==> src/rtl/itch_msg_parser.sv <==
// Purpose  : byte-serial ITCH 5.0 decoder; skips the MoldUDP64 header, walks length-prefixed
//            message blocks, decodes Add ('A'), Order Executed ('E') and Order Delete ('D').
// Latency  : decoded pulse and fields registered, valid 1 cycle after the final message byte strobe.
// Backpres.: none; every byte strobed by dataValidIn is consumed, idle cycles freeze the walker.
// Ports    : clkIn/rstIn (sync, active-low); dataValidIn/dataIn/dataLastIn byte stream in;
//            add/del/execValidOut pulses with refNumOut, locateOut, priceOut, sharesOut, buySellOut;
//            msgCountOut (decoded messages), errCountOut (truncations, plus length errors).
// Config   : define LEN_CHECK_EN to require exact block lengths (A=36, E=31, D=19); mismatching
//            blocks are skipped and counted as errors. Undefined: any length is decoded.
module itch_msg_parser #(
    parameter int HDR_BYTES = 20,
    parameter int CNT_WIDTH = 32
) (
    input  logic                 clkIn,
    input  logic                 rstIn,
    input  logic                 dataValidIn,
    input  logic [7:0]           dataIn,
    input  logic                 dataLastIn,
    output logic                 addValidOut,
    output logic                 delValidOut,
    output logic                 execValidOut,
    output logic [63:0]          refNumOut,
    output logic [15:0]          locateOut,
    output logic [31:0]          priceOut,
    output logic [31:0]          sharesOut,
    output logic                 buySellOut,
    output logic [CNT_WIDTH-1:0] msgCountOut,
    output logic [CNT_WIDTH-1:0] errCountOut
);

    typedef enum logic [2:0] {S_HDR, S_LEN_HI, S_LEN_LO, S_BODY, S_SKIP} state_t;

    state_t         r_state, w_state_nxt;
    logic [15:0]    r_cnt, w_cnt_nxt;       // header byte count in HDR, message offset in BODY/SKIP
    logic [15:0]    r_len, w_len_nxt;
    logic [7:0]     r_type;

    // staging copies of the fields of the message currently being walked
    logic [63:0]    r_s_ref, w_ref;
    logic [15:0]    r_s_loc, w_loc;
    logic [31:0]    r_s_price, w_price;
    logic [31:0]    r_s_shares, w_shares;
    logic           r_s_bs, w_bs;

    logic [7:0]     w_type;
    logic           w_is_a, w_is_d, w_is_e, w_sup, w_len_ok, w_final;
    logic           w_emit, w_trunc, w_len_err;

    logic           r_add, r_del, r_exec, r_bs;
    logic [63:0]    r_ref;
    logic [15:0]    r_loc;
    logic [31:0]    r_price, r_shares;
    logic [CNT_WIDTH-1:0] r_msg_cnt, r_err_cnt;

    // type byte is live on offset 0, registered afterwards
    assign w_type  = (r_cnt == 16'd0) ? dataIn : r_type;
    assign w_is_a  = (w_type == 8'h41);
    assign w_is_d  = (w_type == 8'h44);
    assign w_is_e  = (w_type == 8'h45);
    assign w_sup   = w_is_a | w_is_d | w_is_e;
    assign w_final = (r_cnt == r_len - 16'd1);

`ifdef LEN_CHECK_EN
    assign w_len_ok = (w_is_a && r_len == 16'd36) || (w_is_e && r_len == 16'd31) ||
                      (w_is_d && r_len == 16'd19);
`else
    assign w_len_ok = 1'b1;
`endif

    assign w_emit    = dataValidIn && (r_state == S_BODY) && w_final && w_sup && w_len_ok;
    // length error is flagged once, on the type byte
    assign w_len_err = dataValidIn && (r_state == S_BODY) && (r_cnt == 16'd0) && w_sup && !w_len_ok;
    // payload ended while a message (or its length prefix) was still open
    assign w_trunc   = dataValidIn && dataLastIn &&
                       ((r_state == S_LEN_HI) ||
                        ((r_state == S_LEN_LO) && ({r_len[15:8], dataIn} != 16'd0)) ||
                        (((r_state == S_BODY) || (r_state == S_SKIP)) && !w_final));

    // Field assembly: each byte lands in its big-endian slot, so bytes never received stay 0.
    always_comb begin
        w_ref    = (r_cnt == 16'd0) ? 64'd0 : r_s_ref;
        w_loc    = (r_cnt == 16'd0) ? 16'd0 : r_s_loc;
        w_price  = (r_cnt == 16'd0) ? 32'd0 : r_s_price;
        w_shares = (r_cnt == 16'd0) ? 32'd0 : r_s_shares;
        w_bs     = (r_cnt == 16'd0) ? 1'b0  : r_s_bs;
        for (int i = 0; i < 2; i++)
            if (r_cnt == 16'(1 + i)) w_loc[15 - 8*i -: 8] = dataIn;
        for (int i = 0; i < 8; i++)
            if (r_cnt == 16'(11 + i)) w_ref[63 - 8*i -: 8] = dataIn;
        if (w_is_a) begin
            if (r_cnt == 16'd19) w_bs = (dataIn == 8'h42);
            for (int i = 0; i < 4; i++) begin
                if (r_cnt == 16'(20 + i)) w_shares[31 - 8*i -: 8] = dataIn;
                if (r_cnt == 16'(32 + i)) w_price[31 - 8*i -: 8]  = dataIn;
            end
        end
        if (w_is_e) begin
            for (int i = 0; i < 4; i++)
                if (r_cnt == 16'(19 + i)) w_shares[31 - 8*i -: 8] = dataIn;
        end
    end

    always_comb begin
        w_state_nxt = r_state;
        w_cnt_nxt   = r_cnt;
        w_len_nxt   = r_len;
        if (dataValidIn) begin
            case (r_state)
                S_HDR: begin
                    if (r_cnt == 16'(HDR_BYTES - 1)) begin
                        w_state_nxt = S_LEN_HI;
                        w_cnt_nxt   = 16'd0;
                    end else begin
                        w_cnt_nxt = r_cnt + 16'd1;
                    end
                end
                S_LEN_HI: begin
                    w_len_nxt   = {dataIn, r_len[7:0]};
                    w_state_nxt = S_LEN_LO;
                end
                S_LEN_LO: begin
                    w_len_nxt   = {r_len[15:8], dataIn};
                    w_cnt_nxt   = 16'd0;
                    w_state_nxt = ({r_len[15:8], dataIn} == 16'd0) ? S_LEN_HI : S_BODY;
                end
                S_BODY, S_SKIP: begin
                    if (w_final) begin
                        w_state_nxt = S_LEN_HI;
                        w_cnt_nxt   = 16'd0;
                    end else begin
                        if ((r_state == S_BODY) && (r_cnt == 16'd0) && !(w_sup && w_len_ok))
                            w_state_nxt = S_SKIP;
                        w_cnt_nxt = r_cnt + 16'd1;
                    end
                end
                default: w_state_nxt = S_HDR;
            endcase
            if (dataLastIn) begin
                w_state_nxt = S_HDR;
                w_cnt_nxt   = 16'd0;
            end
        end
    end

    always_ff @(posedge clkIn) begin
        if (!rstIn) begin
            r_state    <= S_HDR;
            r_cnt      <= 16'd0;
            r_len      <= 16'd0;
            r_type     <= 8'd0;
            r_s_ref    <= 64'd0;
            r_s_loc    <= 16'd0;
            r_s_price  <= 32'd0;
            r_s_shares <= 32'd0;
            r_s_bs     <= 1'b0;
            r_add      <= 1'b0;
            r_del      <= 1'b0;
            r_exec     <= 1'b0;
            r_ref      <= 64'd0;
            r_loc      <= 16'd0;
            r_price    <= 32'd0;
            r_shares   <= 32'd0;
            r_bs       <= 1'b0;
            r_msg_cnt  <= '0;
            r_err_cnt  <= '0;
        end else begin
            r_state <= w_state_nxt;
            r_cnt   <= w_cnt_nxt;
            r_len   <= w_len_nxt;
            r_add   <= w_emit && w_is_a;
            r_del   <= w_emit && w_is_d;
            r_exec  <= w_emit && w_is_e;
            if (dataValidIn && (r_state == S_BODY)) begin
                r_type     <= w_type;
                r_s_ref    <= w_ref;
                r_s_loc    <= w_loc;
                r_s_price  <= w_price;
                r_s_shares <= w_shares;
                r_s_bs     <= w_bs;
            end
            if (w_emit) begin
                r_ref     <= w_ref;
                r_loc     <= w_loc;
                r_price   <= w_is_a ? w_price : 32'd0;
                r_shares  <= w_is_d ? 32'd0 : w_shares;
                r_bs      <= w_is_a && w_bs;
                r_msg_cnt <= r_msg_cnt + CNT_WIDTH'(1);
            end
            if (w_trunc || w_len_err)
                r_err_cnt <= r_err_cnt + CNT_WIDTH'(1);
        end
    end

    assign addValidOut  = r_add;
    assign delValidOut  = r_del;
    assign execValidOut = r_exec;
    assign refNumOut    = r_ref;
    assign locateOut    = r_loc;
    assign priceOut     = r_price;
    assign sharesOut    = r_shares;
    assign buySellOut   = r_bs;
    assign msgCountOut  = r_msg_cnt;
    assign errCountOut  = r_err_cnt;

endmodule

==> config.mk <==
export PLATFORM = asap7
export DESIGN_NAME = itch_msg_parser
export DESIGN_NICKNAME = d
export VERILOG_FILES = /design/src/rtl/itch_msg_parser.sv
export SDC_FILE = /design/constraint.sdc
export NUM_CORES = 1
export LEC_CHECK = 0
export BUFFER_PORTS_ARGS = -buffer_cell BUFx2_ASAP7_75t_R
export CAP_MARGIN = 15
export CORE_MARGIN = 2.5
export CORE_UTILIZATION = 60
export CORNER = BC
export DETAILED_ROUTE_END_ITERATION = 8
export PLACE_DENSITY = 0.82
export RECOVER_POWER = 100
export SLEW_MARGIN = 20
export SYNTH_ARGS = -nofsm -noshare
export SYNTH_HDL_FRONTEND = slang
export SYNTH_SLANG_ARGS = --single-unit
==> constraint.sdc <==
# times in ps, capacitances in fF
create_clock -name clkIn -period 590 [get_ports clkIn]
set_input_delay 59 -clock clkIn [delete_from_list [all_inputs] [get_ports clkIn]]
set_output_delay 59 -clock clkIn [all_outputs]
set_load 5 [all_outputs]
==> results of run 1 <==
## placed cells by master, fill, tap and decap left out, types with 19 or more instances in the layout
master / Yosys / layout
AND3x1_ASAP7_75t_R: 139 / 139
OR3x1_ASAP7_75t_R: 101 / 101
NAND2x1_ASAP7_75t_R: 130 / 129
DFFHQNx1_ASAP7_75t_R: 400 / 400
OA211x2_ASAP7_75t_R: 196 / 196
AO21x1_ASAP7_75t_R: 204 / 204
NOR2x1_ASAP7_75t_R: 40 / 40
INVx1_ASAP7_75t_R: 304 / 304
AO32x1_ASAP7_75t_R: 33 / 33
BUFx2_ASAP7_75t_R: 200 / 230
AND2x2_ASAP7_75t_R: 114 / 114
OA21x2_ASAP7_75t_R: 98 / 98
AOI21x1_ASAP7_75t_R: 63 / 63
BUFx16f_ASAP7_75t_R: 0 / 19
OAI21x1_ASAP7_75t_R: 100 / 100
OAI22x1_ASAP7_75t_R: 32 / 32
OR2x2_ASAP7_75t_R: 33 / 33
AND4x1_ASAP7_75t_R: 30 / 29
XNOR2x2_ASAP7_75t_R: 34 / 34
OR5x1_ASAP7_75t_R: 20 / 22
OR4x1_ASAP7_75t_R: 42 / 42
## worst min-delay path by stage
stage                    end  slack [ps]          start
2_1_floorplan  sharesOut[11]          34  sharesOut[11]
3_3_place_gp    sharesOut[6]          35   sharesOut[6]
3_5_place_dp   sharesOut[23]          35  sharesOut[23]
4_1_cts           r_state[1]          17     dataLastIn
5_1_grt           r_state[1]          19     dataLastIn
6_report          r_state[1]          19     dataLastIn
## metal layers
| layer | part of all wire (%) | wire [µm] | global-route usage, % | vias up |
|---|---|---|---|---|
| M7 | 0 | 0 | 0 | - |
| M6 | 0.044 | 3 | 0 | 0 |
| M5 | 2.9 | 194 | 1.83 | 2 |
| M4 | 12 | 843 | 3.40 | 193 |
| M3 | 50 | 3350 | 21.9 | 1491 |
| M2 | 35 | 2370 | 23.5 | 11691 |
| M1 | - | - | - | 8261 |
## cell families (layout without fill, tap and decap cells)
family | after synthesis | count (layout) | synth area share (%)
and+or+nand+nor | 673 | 673 | 21.0
AOI/OAI and AO/OA | 740 | 740 | 27.4
DFF | 400 | 400 | 39.6
xor gates and xnor gates | 44 | 44 | 2.39
buffers and inverters | 509 | 581 | 9.64
## sequential cells by signal, summed over array words and instances, names as in the netlist, 3 cells and up
signal / cells
priceOut: 32
locateOut: 16
r_s_loc: 16
r_s_shares: 32
refNumOut: 64
errCountOut: 32
r_cnt: 16
r_state: 3
r_len: 16
r_s_price: 32
msgCountOut: 32
r_s_ref: 64
sharesOut: 32
r_type: 8
## through the flow
stage,worst slack (ps),std cells
finish,84.5,2600
floorplan,260,2366
global placement,138,2562
global route,77.6,2600
detailed placement,127,2562
CTS,122,2599
## worst max-delay path: cells and delay by family (launching register included)
family          cells  cell delay, ps
compound gates      2              46
flops               1              61
buf+inv             2             131
simple gates        6             219
## area by class of cell
cell class	count	area [µm²]
fillers	2456	172
multi-input cells	1457	150
flip-flops and latches	400	117
well taps	162	4.72
clock buffers	34	8.68
inverters	304	13.3
clock inverters	3	0.292
repair buffers	240	18.0
## power by group through the flow
stage | sequential [mW] | clock [mW] | combinational [mW]
floorplan | 1.06 | 0 | 0.107
global placement | 1.07 | 0 | 0.112
detailed placement | 1.07 | 0 | 0.112
CTS | 1.03 | 0.775 | 0.113
global route | 1.03 | 0.801 | 0.119
finish | 1.03 | 0.774 | 0.115
==> flow_results.org, run 1 <==
** Status
- Status :: finished with violations
- The checks that failed: capacitance limit, slew limit.

** Setup path
- Most used cell, CP :: AND4x1_ASAP7_75t_R
- Largest stage delay on the critical path :: 67 ps
- At the worst endpoint, the arrival time is 569 ps.
- The startpoint identified for the worst register-to-register timing path is r_cnt[7].
- The worst setup path is captured at a register.
- The worst setup path is launched from a register.
- Worst R2R Path Depth :: 10
- Category of the most critical setup path :: register to register
- Data on the critical path is required at its endpoint by 653 ps.
- Walking the worst path, the cells encountered are AND4x1, AND4x1, BUFx2, NOR2x1, AOI221x1, NAND2x1, OR2x2, BUFx3, AND2x2, OA21x2.
- The slowest stage of the critical path belongs to the cell BUFx2_ASAP7_75t_R.
- Critical-path maximum fanout :: 70
- Worst setup startpoint :: r_cnt[7]
- Critical path capture point :: buySellOut
- Worst R2R Setup Slack :: 84 ps
- The endpoint identified for the worst register-to-register timing path is buySellOut.

** Min path
- Path category of the worst min-delay check :: input pin to register
- Number of cells on the worst hold path :: 3

** STA
- Worst Skew :: 7.99 ps
- Relative slew slack :: -22.5%
- The worst path in the final design needs a cycle of 506 ps, including I/O delays and setup.
- Summed over all failing endpoints, the final setup total negative slack is 0 ps.
- On the final layout, the worst hold slack is 19.2 ps.
- The worst path uses 85.7% of the clock period.
- Fmax :: 1980 MHz
- Setup Viol. Count Final :: 0
- At the pin with the least slew margin, the transition time is 392 ps.
- RSZ-0062 raised after global routing :: false
- The count of final hold-check violations was 0.
- The max-slew violation count was 63.

** Placed design
- Routability-driven placement finished with a final weighted congestion of 0.561.
- Post-DP HPWL :: 4590 µm
- Number of input and output port buffers inserted :: 223
- Cell area after placement :: 302 µm²

** Die
- In this run the core area contains 81 standard-cell rows.
- The floorplan step defined a die boundary enclosing 738 µm².
- The die is 27.2 µm wide.
- I/O pins :: 224
- Measured along the y axis, the die boundary spans 27.2 µm.
- Floorplan core area :: 483 µm²
- Effective utilization at floorplan :: 61.0%

** Global route
- Global routing usage summed across all routing layers :: 10.4%
- First-pass GRT wire length :: 10,300 µm
- Overall overflow remaining after global route :: 0
- Vias in the first global route :: 19,260
- Entering global routing, the biggest net connects 136 pins.

** Logic synthesis
- Synthesis produced a netlist whose cell count is 2,366.
- For this run, the number of Yosys warnings is 1.
- Cell types with the highest counts after synthesis :: 400 x DFFHQNx1_ASAP7_75t_R, 304 x INVx1_ASAP7_75t_R, 204 x AO21x1_ASAP7_75t_R, 200 x BUFx2_ASAP7_75t_R, 196 x OA211x2_ASAP7_75t_R
- For this run, the leading register cell type out of synthesis is DFFHQNx1_ASAP7_75t_R.
- Share of the synthesized area in the top cell type :: 39.6%
- Most used standard cell by instance count after synthesis :: DFFHQNx1_ASAP7_75t_R
- Mean Syn Cell Area :: 0.125 µm²
- Cell variety after synth :: 36
- Post-synthesis async set-or-reset flop share :: 0%
- DFFHQNx1_ASAP7_75t_R takes more of the synthesized area than any other cell.
- After synthesis the netlist holds a flip-flop and latch count of 400.
- Cell area after technology mapping :: 295 µm²
- Leading post-synthesis cells by cell area :: DFFHQNx1_ASAP7_75t_R 40%, OA211x2_ASAP7_75t_R 7.8%, AO21x1_ASAP7_75t_R 6.1%
- When the netlist entered floorplanning its net count stood at 2,378.
- Sequential cells were found to cover 39.6% of the synthesized design area.

** Clock network
- TritonCTS sink count :: 400
- Setup fix buffers added after clock tree synthesis :: 0
- Once the clock tree was built, the resizer swapped 0 gates to a different size.
- Clock H-tree levels :: 1
- Clock-pin slew was measured on the worst setup and hold paths at 18 ps.
- The tree is rooted in a BUFx8_ASAP7_75t_R.
- Clock latency at the later pin of the worst-skew pair :: 71 ps
- Count of hold-fix buffers inserted at cts :: 0
- TritonCTS clock tree :: done
- The clock passes through at most 3 buffers.
- Buffers inserted during clock tree synthesis total 21.

** Detailed routing
- Number of DRC violations after detailed-routing iteration 0 :: 605
- Using the TritonRoute via totals, the vias-per-cell ratio works out to 8.32.
- DRT Pass-1 Iters :: 5
- The detail route stage leaves a number of antenna-violating nets equal to 0.
- DRC violation count after routing :: 0
- After detailed routing, the average wire length per cell comes to 2.60 µm.
- Wires add up to 6750 µm.
- For this block, the via count after detailed routing is 21,638.

** Final layout
- Util after Layout :: 64.4%
- After the last flow step, the layout net total stands at 2,436.
- Of the cells placed in the final design, the portion with a size suffix greater than 1 is 31.5%.
- Post-Layout Inst Area :: 311 µm²
- 0 antenna diodes ended up in the layout.
- Relative to the synthesized area, the layout overhead comes to 5.58%.

** Power
- Per report_power, the sequential group accounts for 53.7% of the total.
- Fraction of power spent switching nets :: 23.4%
- Per report_power, the clock group accounts for 40.3% of the total.
- Internal power comes to 1.47 mW.
- Summed over all nets, the switching power comes to 0.448 mW.
- Combinational logic burns 6.0% of the power.
- Across the VDD grid, the largest voltage drop is 6.04 mV.
- The analysis attributes to cell leakage a power of 214 nW.
- Summing internal, switching and leakage power gives 1.92 mW.
- Ratio of total power to cell area :: 6160 nW/µm²

** Flow run
- Across the run, the number of max-cap violations was 1.
Power figures use the tool's default switching activity.
==> run 2: changes to the inputs <==
- ABC_AREA: not set -> 1
==> run 2 against run 1 <==
  * The flow still finishes with violations (capacitance limit, slew limit)
  * Global-route usage rose by 0.21 points
  * Core utilization is 0.24 points lower
  * Maximum frequency decreased by 10%
  * Critical endpoint is now locateOut[11]
  * Largest power group unchanged
==> flow_results.org, run 2 <==
** Status
- Status :: finished with violations
- Violated checks :: capacitance limit, slew limit

** Setup path
- Critical-path maximum fanout :: 100 (+43%)
- The worst register-to-register path ends at locateOut[11].
- Category of the most critical setup path :: register to register
- Startpoint of the most critical register-to-register path :: r_cnt[4]
- The arrival time of the worst setup path came to 627 ps (+58 ps).
- Crit path required time :: 654 ps (about the same)
- STA classifies the critical path endpoint as a register.
- The reg-to-reg setup timing slack is 27 ps (-57 ps).
- Worst setup startpoint :: r_cnt[4]
- Startpoint types :: register
- The count of cells along the worst register-to-register path was 15 (+5).

** Detailed routing
- WL per Instance :: 2.49 µm (-4.1%)
- DRC violation count after routing :: 0 (unchanged)
- DRT Pass-1 Iters :: 4 (-1)
- M4 routed wirelength :: 1050 µm (+24%)
- Detailed-routed wire length on M3 :: 3740 µm (+12%)
- The per-cell via count in the routed design came to 8.03 (-3.5%).
- Routed length on M2 :: 2780 µm (+17%)
- Remaining antenna violation count :: 0 (unchanged)
- The aggregate routed wire length came to 7740 µm (+15%).
- Routed via count :: 24,932 (+15%)
- Number of DRC violations after detailed-routing iteration 0 :: 718 (+19%)

** Logic synthesis
- The synthesized instance count came to 2,848 (+20%).
- The largest total area in the synthesized netlist belongs to DFFHQNx1_ASAP7_75t_R.
- The most used flip-flop cell after synthesis is DFFHQNx1_ASAP7_75t_R.
- Leading post-synthesis cells by cell area :: DFFHQNx1_ASAP7_75t_R 34%, AOI21x1_ASAP7_75t_R 9.4%, AO21x1_ASAP7_75t_R 9.2%
- Ranked by instance count, the synthesized netlist is headed by 467 x INVx1_ASAP7_75t_R, 400 x DFFHQNx1_ASAP7_75t_R, 361 x AO21x1_ASAP7_75t_R, 277 x AOI21x1_ASAP7_75t_R, 222 x NOR2x1_ASAP7_75t_R.
- The fraction of synthesis flops using an asynchronous set or reset pin was 0% (unchanged).
- The area share of the leading cell type in the synthesized netlist is 34.0% (-5.6 points).
- The cell area after synthesis came to 343 µm² (+16%).
- The register area share after synthesis came to 34.0% (-5.6 points).
- The most common cell in the synthesized netlist is INVx1_ASAP7_75t_R.
- The count of synthesis-stage warnings from yosys is 1 (unchanged).
- The synthesized area per cell is 0.121 µm² (-3.2%).
- Number of synthesized register bits :: 400 (unchanged)
- Cell variety after synth :: 35 (-2.8%)
- The post-synth net total was 2,860 (+20%).

** Clock network
- Setup fix buffers added after clock tree synthesis :: 0 (unchanged)
- Clock edge transition at the registers on the reported setup and hold paths :: 14 ps (-3 ps)
- The tree is rooted in a BUFx8_ASAP7_75t_R.
- Count of hold-fix buffers inserted at cts :: 0 (unchanged)
- Clock latency at the later pin of the worst-skew pair :: 74 ps (+3 ps)
- Cts repair resizes :: 0 (unchanged)
- The largest buffer count on any clock path is 3 (unchanged).
- Total clock buffers created by CTS :: 21 (unchanged)
- The number of levels in the clock H-tree was 1 (unchanged).
- The clock net sink count is 400 (unchanged).
- TritonCTS built the clock tree.

** Final layout
- The utilization after layout was 64.2% (-0.24 points).
- From synthesis to final layout, the design area changed by 4.82%.
- The final standard cell area without fillers is 360 µm² (+16%).
- Fraction of final layout cells with drive strength greater than 1 :: 20.1% (-11 points)
- Diodes inserted :: 0 (unchanged)
- Post-layout net count :: 2,929 (+20%)
- The library cell used most frequently in the layout, excluding fill and tap cells, is INVx1_ASAP7_75t_R.
- In the layout the commonest cells are 466 x INVx1_ASAP7_75t_R, 400 x DFFHQNx1_ASAP7_75t_R, 361 x AO21x1_ASAP7_75t_R.

** Die
- Effective utilization at floorplan :: 61.3% (+0.21 points)
- The number of top-level pins was 224 (unchanged).
- Die width :: 28.9 µm (+6.5%)
- Die outline height :: 28.9 µm (+6.5%)
- The area of the placeable core was 561 µm² (+16%).
- The total die area came to 837 µm² (+13%).
- The count of standard-cell rows is 87 (+7.4%).

** Global route
- Pin count of the biggest net entering global routing :: 162 (+19%)
- Overall overflow remaining after global route :: 0 (unchanged)
- The global-route wire length before repair is 11,900 µm (+15%).
- Vias in the first global route :: 22,439 (+17%)
- The total routing resource utilization after global routing is 10.7% (+0.21 points).

** STA
- Period utilization :: 95.4% (+9.7 points)
- RSZ-0062 raised after global routing :: false
- Slew at the pin closest to its max-slew limit :: 342 ps (-50.4 ps)
- Final hold violation count :: 0 (unchanged)
- The worst-case headroom to the max-slew limit came to -6.73% (+16 points).
- The slack of the critical path came to 27.1 ps (-57.4 ps).
- Final period demand of the worst path :: 563 ps (+57.4 ps)
- Setup Viol. Count Final :: 0 (unchanged)
- The fmax came to 1780 MHz (-10%).
- Final number of max-transition violations :: 33 (-48%)
- Final TNS setup :: 0 ps (unchanged)
- The worst clock skew came to 10.5 ps (+2.55 ps).

** Min path
- Number of cells on the worst hold path :: 5 (+2)
- In this run the most critical hold path is launched from dataLastIn.
- Endpoint of the worst hold-timing path :: r_state[1]
- Path category of the worst min-delay check :: input pin to register

** Power
- The cell internal power dissipation was 1.45 mW (-1.4%).
- Leakage power :: 238 nW (+11%)
- Psw :: 0.493 mW (+10%)
- The power density of the placed cells is 5400 nW/µm² (-12%).
- The part of the total power dissipated in the clock network came to 38.8% (-1.5 points).
- Fraction of power spent switching nets :: 25.4% (+2.0 points)
- The part of the total power dissipated in sequential elements was 52.8% (-0.9 points).
- Worst IR drop on VDD :: 2.75 mV (-54%)
- Combinational fraction of design power :: 8.4% (+2.4 points)

** Placed design
- Routability cong. :: 0.569 (+1.5%)
- Pre-CTS setup slack :: 88.7 ps (-38.7 ps)
- Cell area after placement :: 351 µm² (+16%)
- The placed wire-length estimate came to 5290 µm (+15%).
- The count of input and output buffers was 223 (unchanged).

** Flow run
- Number of max-capacitance violations reported :: 1 (unchanged)
## run 2: layout make-up
| type | count | area [µm²] |
|---|---|---|
| well taps | 174 | 5.07 |
| inverters | 470 | 20.7 |
| multi-input cells | 1775 | 190 |
| clock buffers | 32 | 8.08 |
| fillers | 2823 | 201 |
| flip-flops and latches | 400 | 117 |
| repair buffers | 249 | 19.4 |
| clock inverters | 5 | 0.481 |
## run 2: worst max-delay path, stage by stage, from the launching register on
cell,delay [ps]
DFFHQNx1_ASAP7_75t_R,53
NAND2x1_ASAP7_75t_R,22
NOR2x2_ASAP7_75t_R,25
INVx4_ASAP7_75t_R,23
NOR2x1_ASAP7_75t_R,20
NAND2x1_ASAP7_75t_R,76
OAI21x1_ASAP7_75t_R,21
NAND2x1_ASAP7_75t_R,23
NOR2x2_ASAP7_75t_R,36
NAND2x2_ASAP7_75t_R,20
OAI21x1_ASAP7_75t_R,17
NAND2x2_ASAP7_75t_R,17
BUFx24_ASAP7_75t_R,25
BUFx16f_ASAP7_75t_R,30
AO21x1_ASAP7_75t_R,26
AOI21x1_ASAP7_75t_R,7
## run 2: logic make-up after synthesis
family                 synth area share (%)
AND/OR/NAND/NOR                        18.9
XOR/XNOR                               4.48
buffers and inverters                  10.8
flip-flops                             34.0
AO/OA/AOI/OAI                          31.9
## run 2: routing by layer
layer / vias to the layer above / part of all wire (%) / GRT usage, %
M1: 9517 / - / -
M2: 13490 / 36 / 25.4
M3: 1737 / 48 / 21.7
M4: 184 / 14 / 3.14
M5: 4 / 2.1 / 1.27
M6: 0 / 0 / 0
M7: - / 0 / 0
## run 2: per-stage QoR
step | total power [mW] | hold slack [ps] | std cells
2_1_floorplan | 1.21 | 38.0 | 2848
6_report | 1.94 | 26.9 | 3105
3_5_place_dp | 1.22 | 40.2 | 3065
5_1_grt | 1.97 | 23.6 | 3105
3_3_place_gp | 1.22 | 39.1 | 3065
4_1_cts | 1.94 | 24.4 | 3102
## run 2: power by group through the flow
stage	Clock, mW	Combinational, mW	Sequential (mW)
final	0.754	0.163	1.03
after detailed placement	0	0.161	1.06
after floorplan	0	0.147	1.06
after CTS	0.756	0.161	1.03
after global placement	0	0.159	1.06
after global routing	0.783	0.168	1.02
## run 2: worst max path at each step
stage / slack (ps) / depth (start not counted) / to
6_report: 27 / 15 / locateOut[11]
5_1_grt: 25 / 14 / sharesOut[21]
4_1_cts: 81 / 13 / msgCountOut[9]
3_5_place_dp: 89 / 13 / msgCountOut[31]
3_3_place_gp: 94 / 13 / msgCountOut[20]
2_1_floorplan: 250 / 15 / priceOut[13]
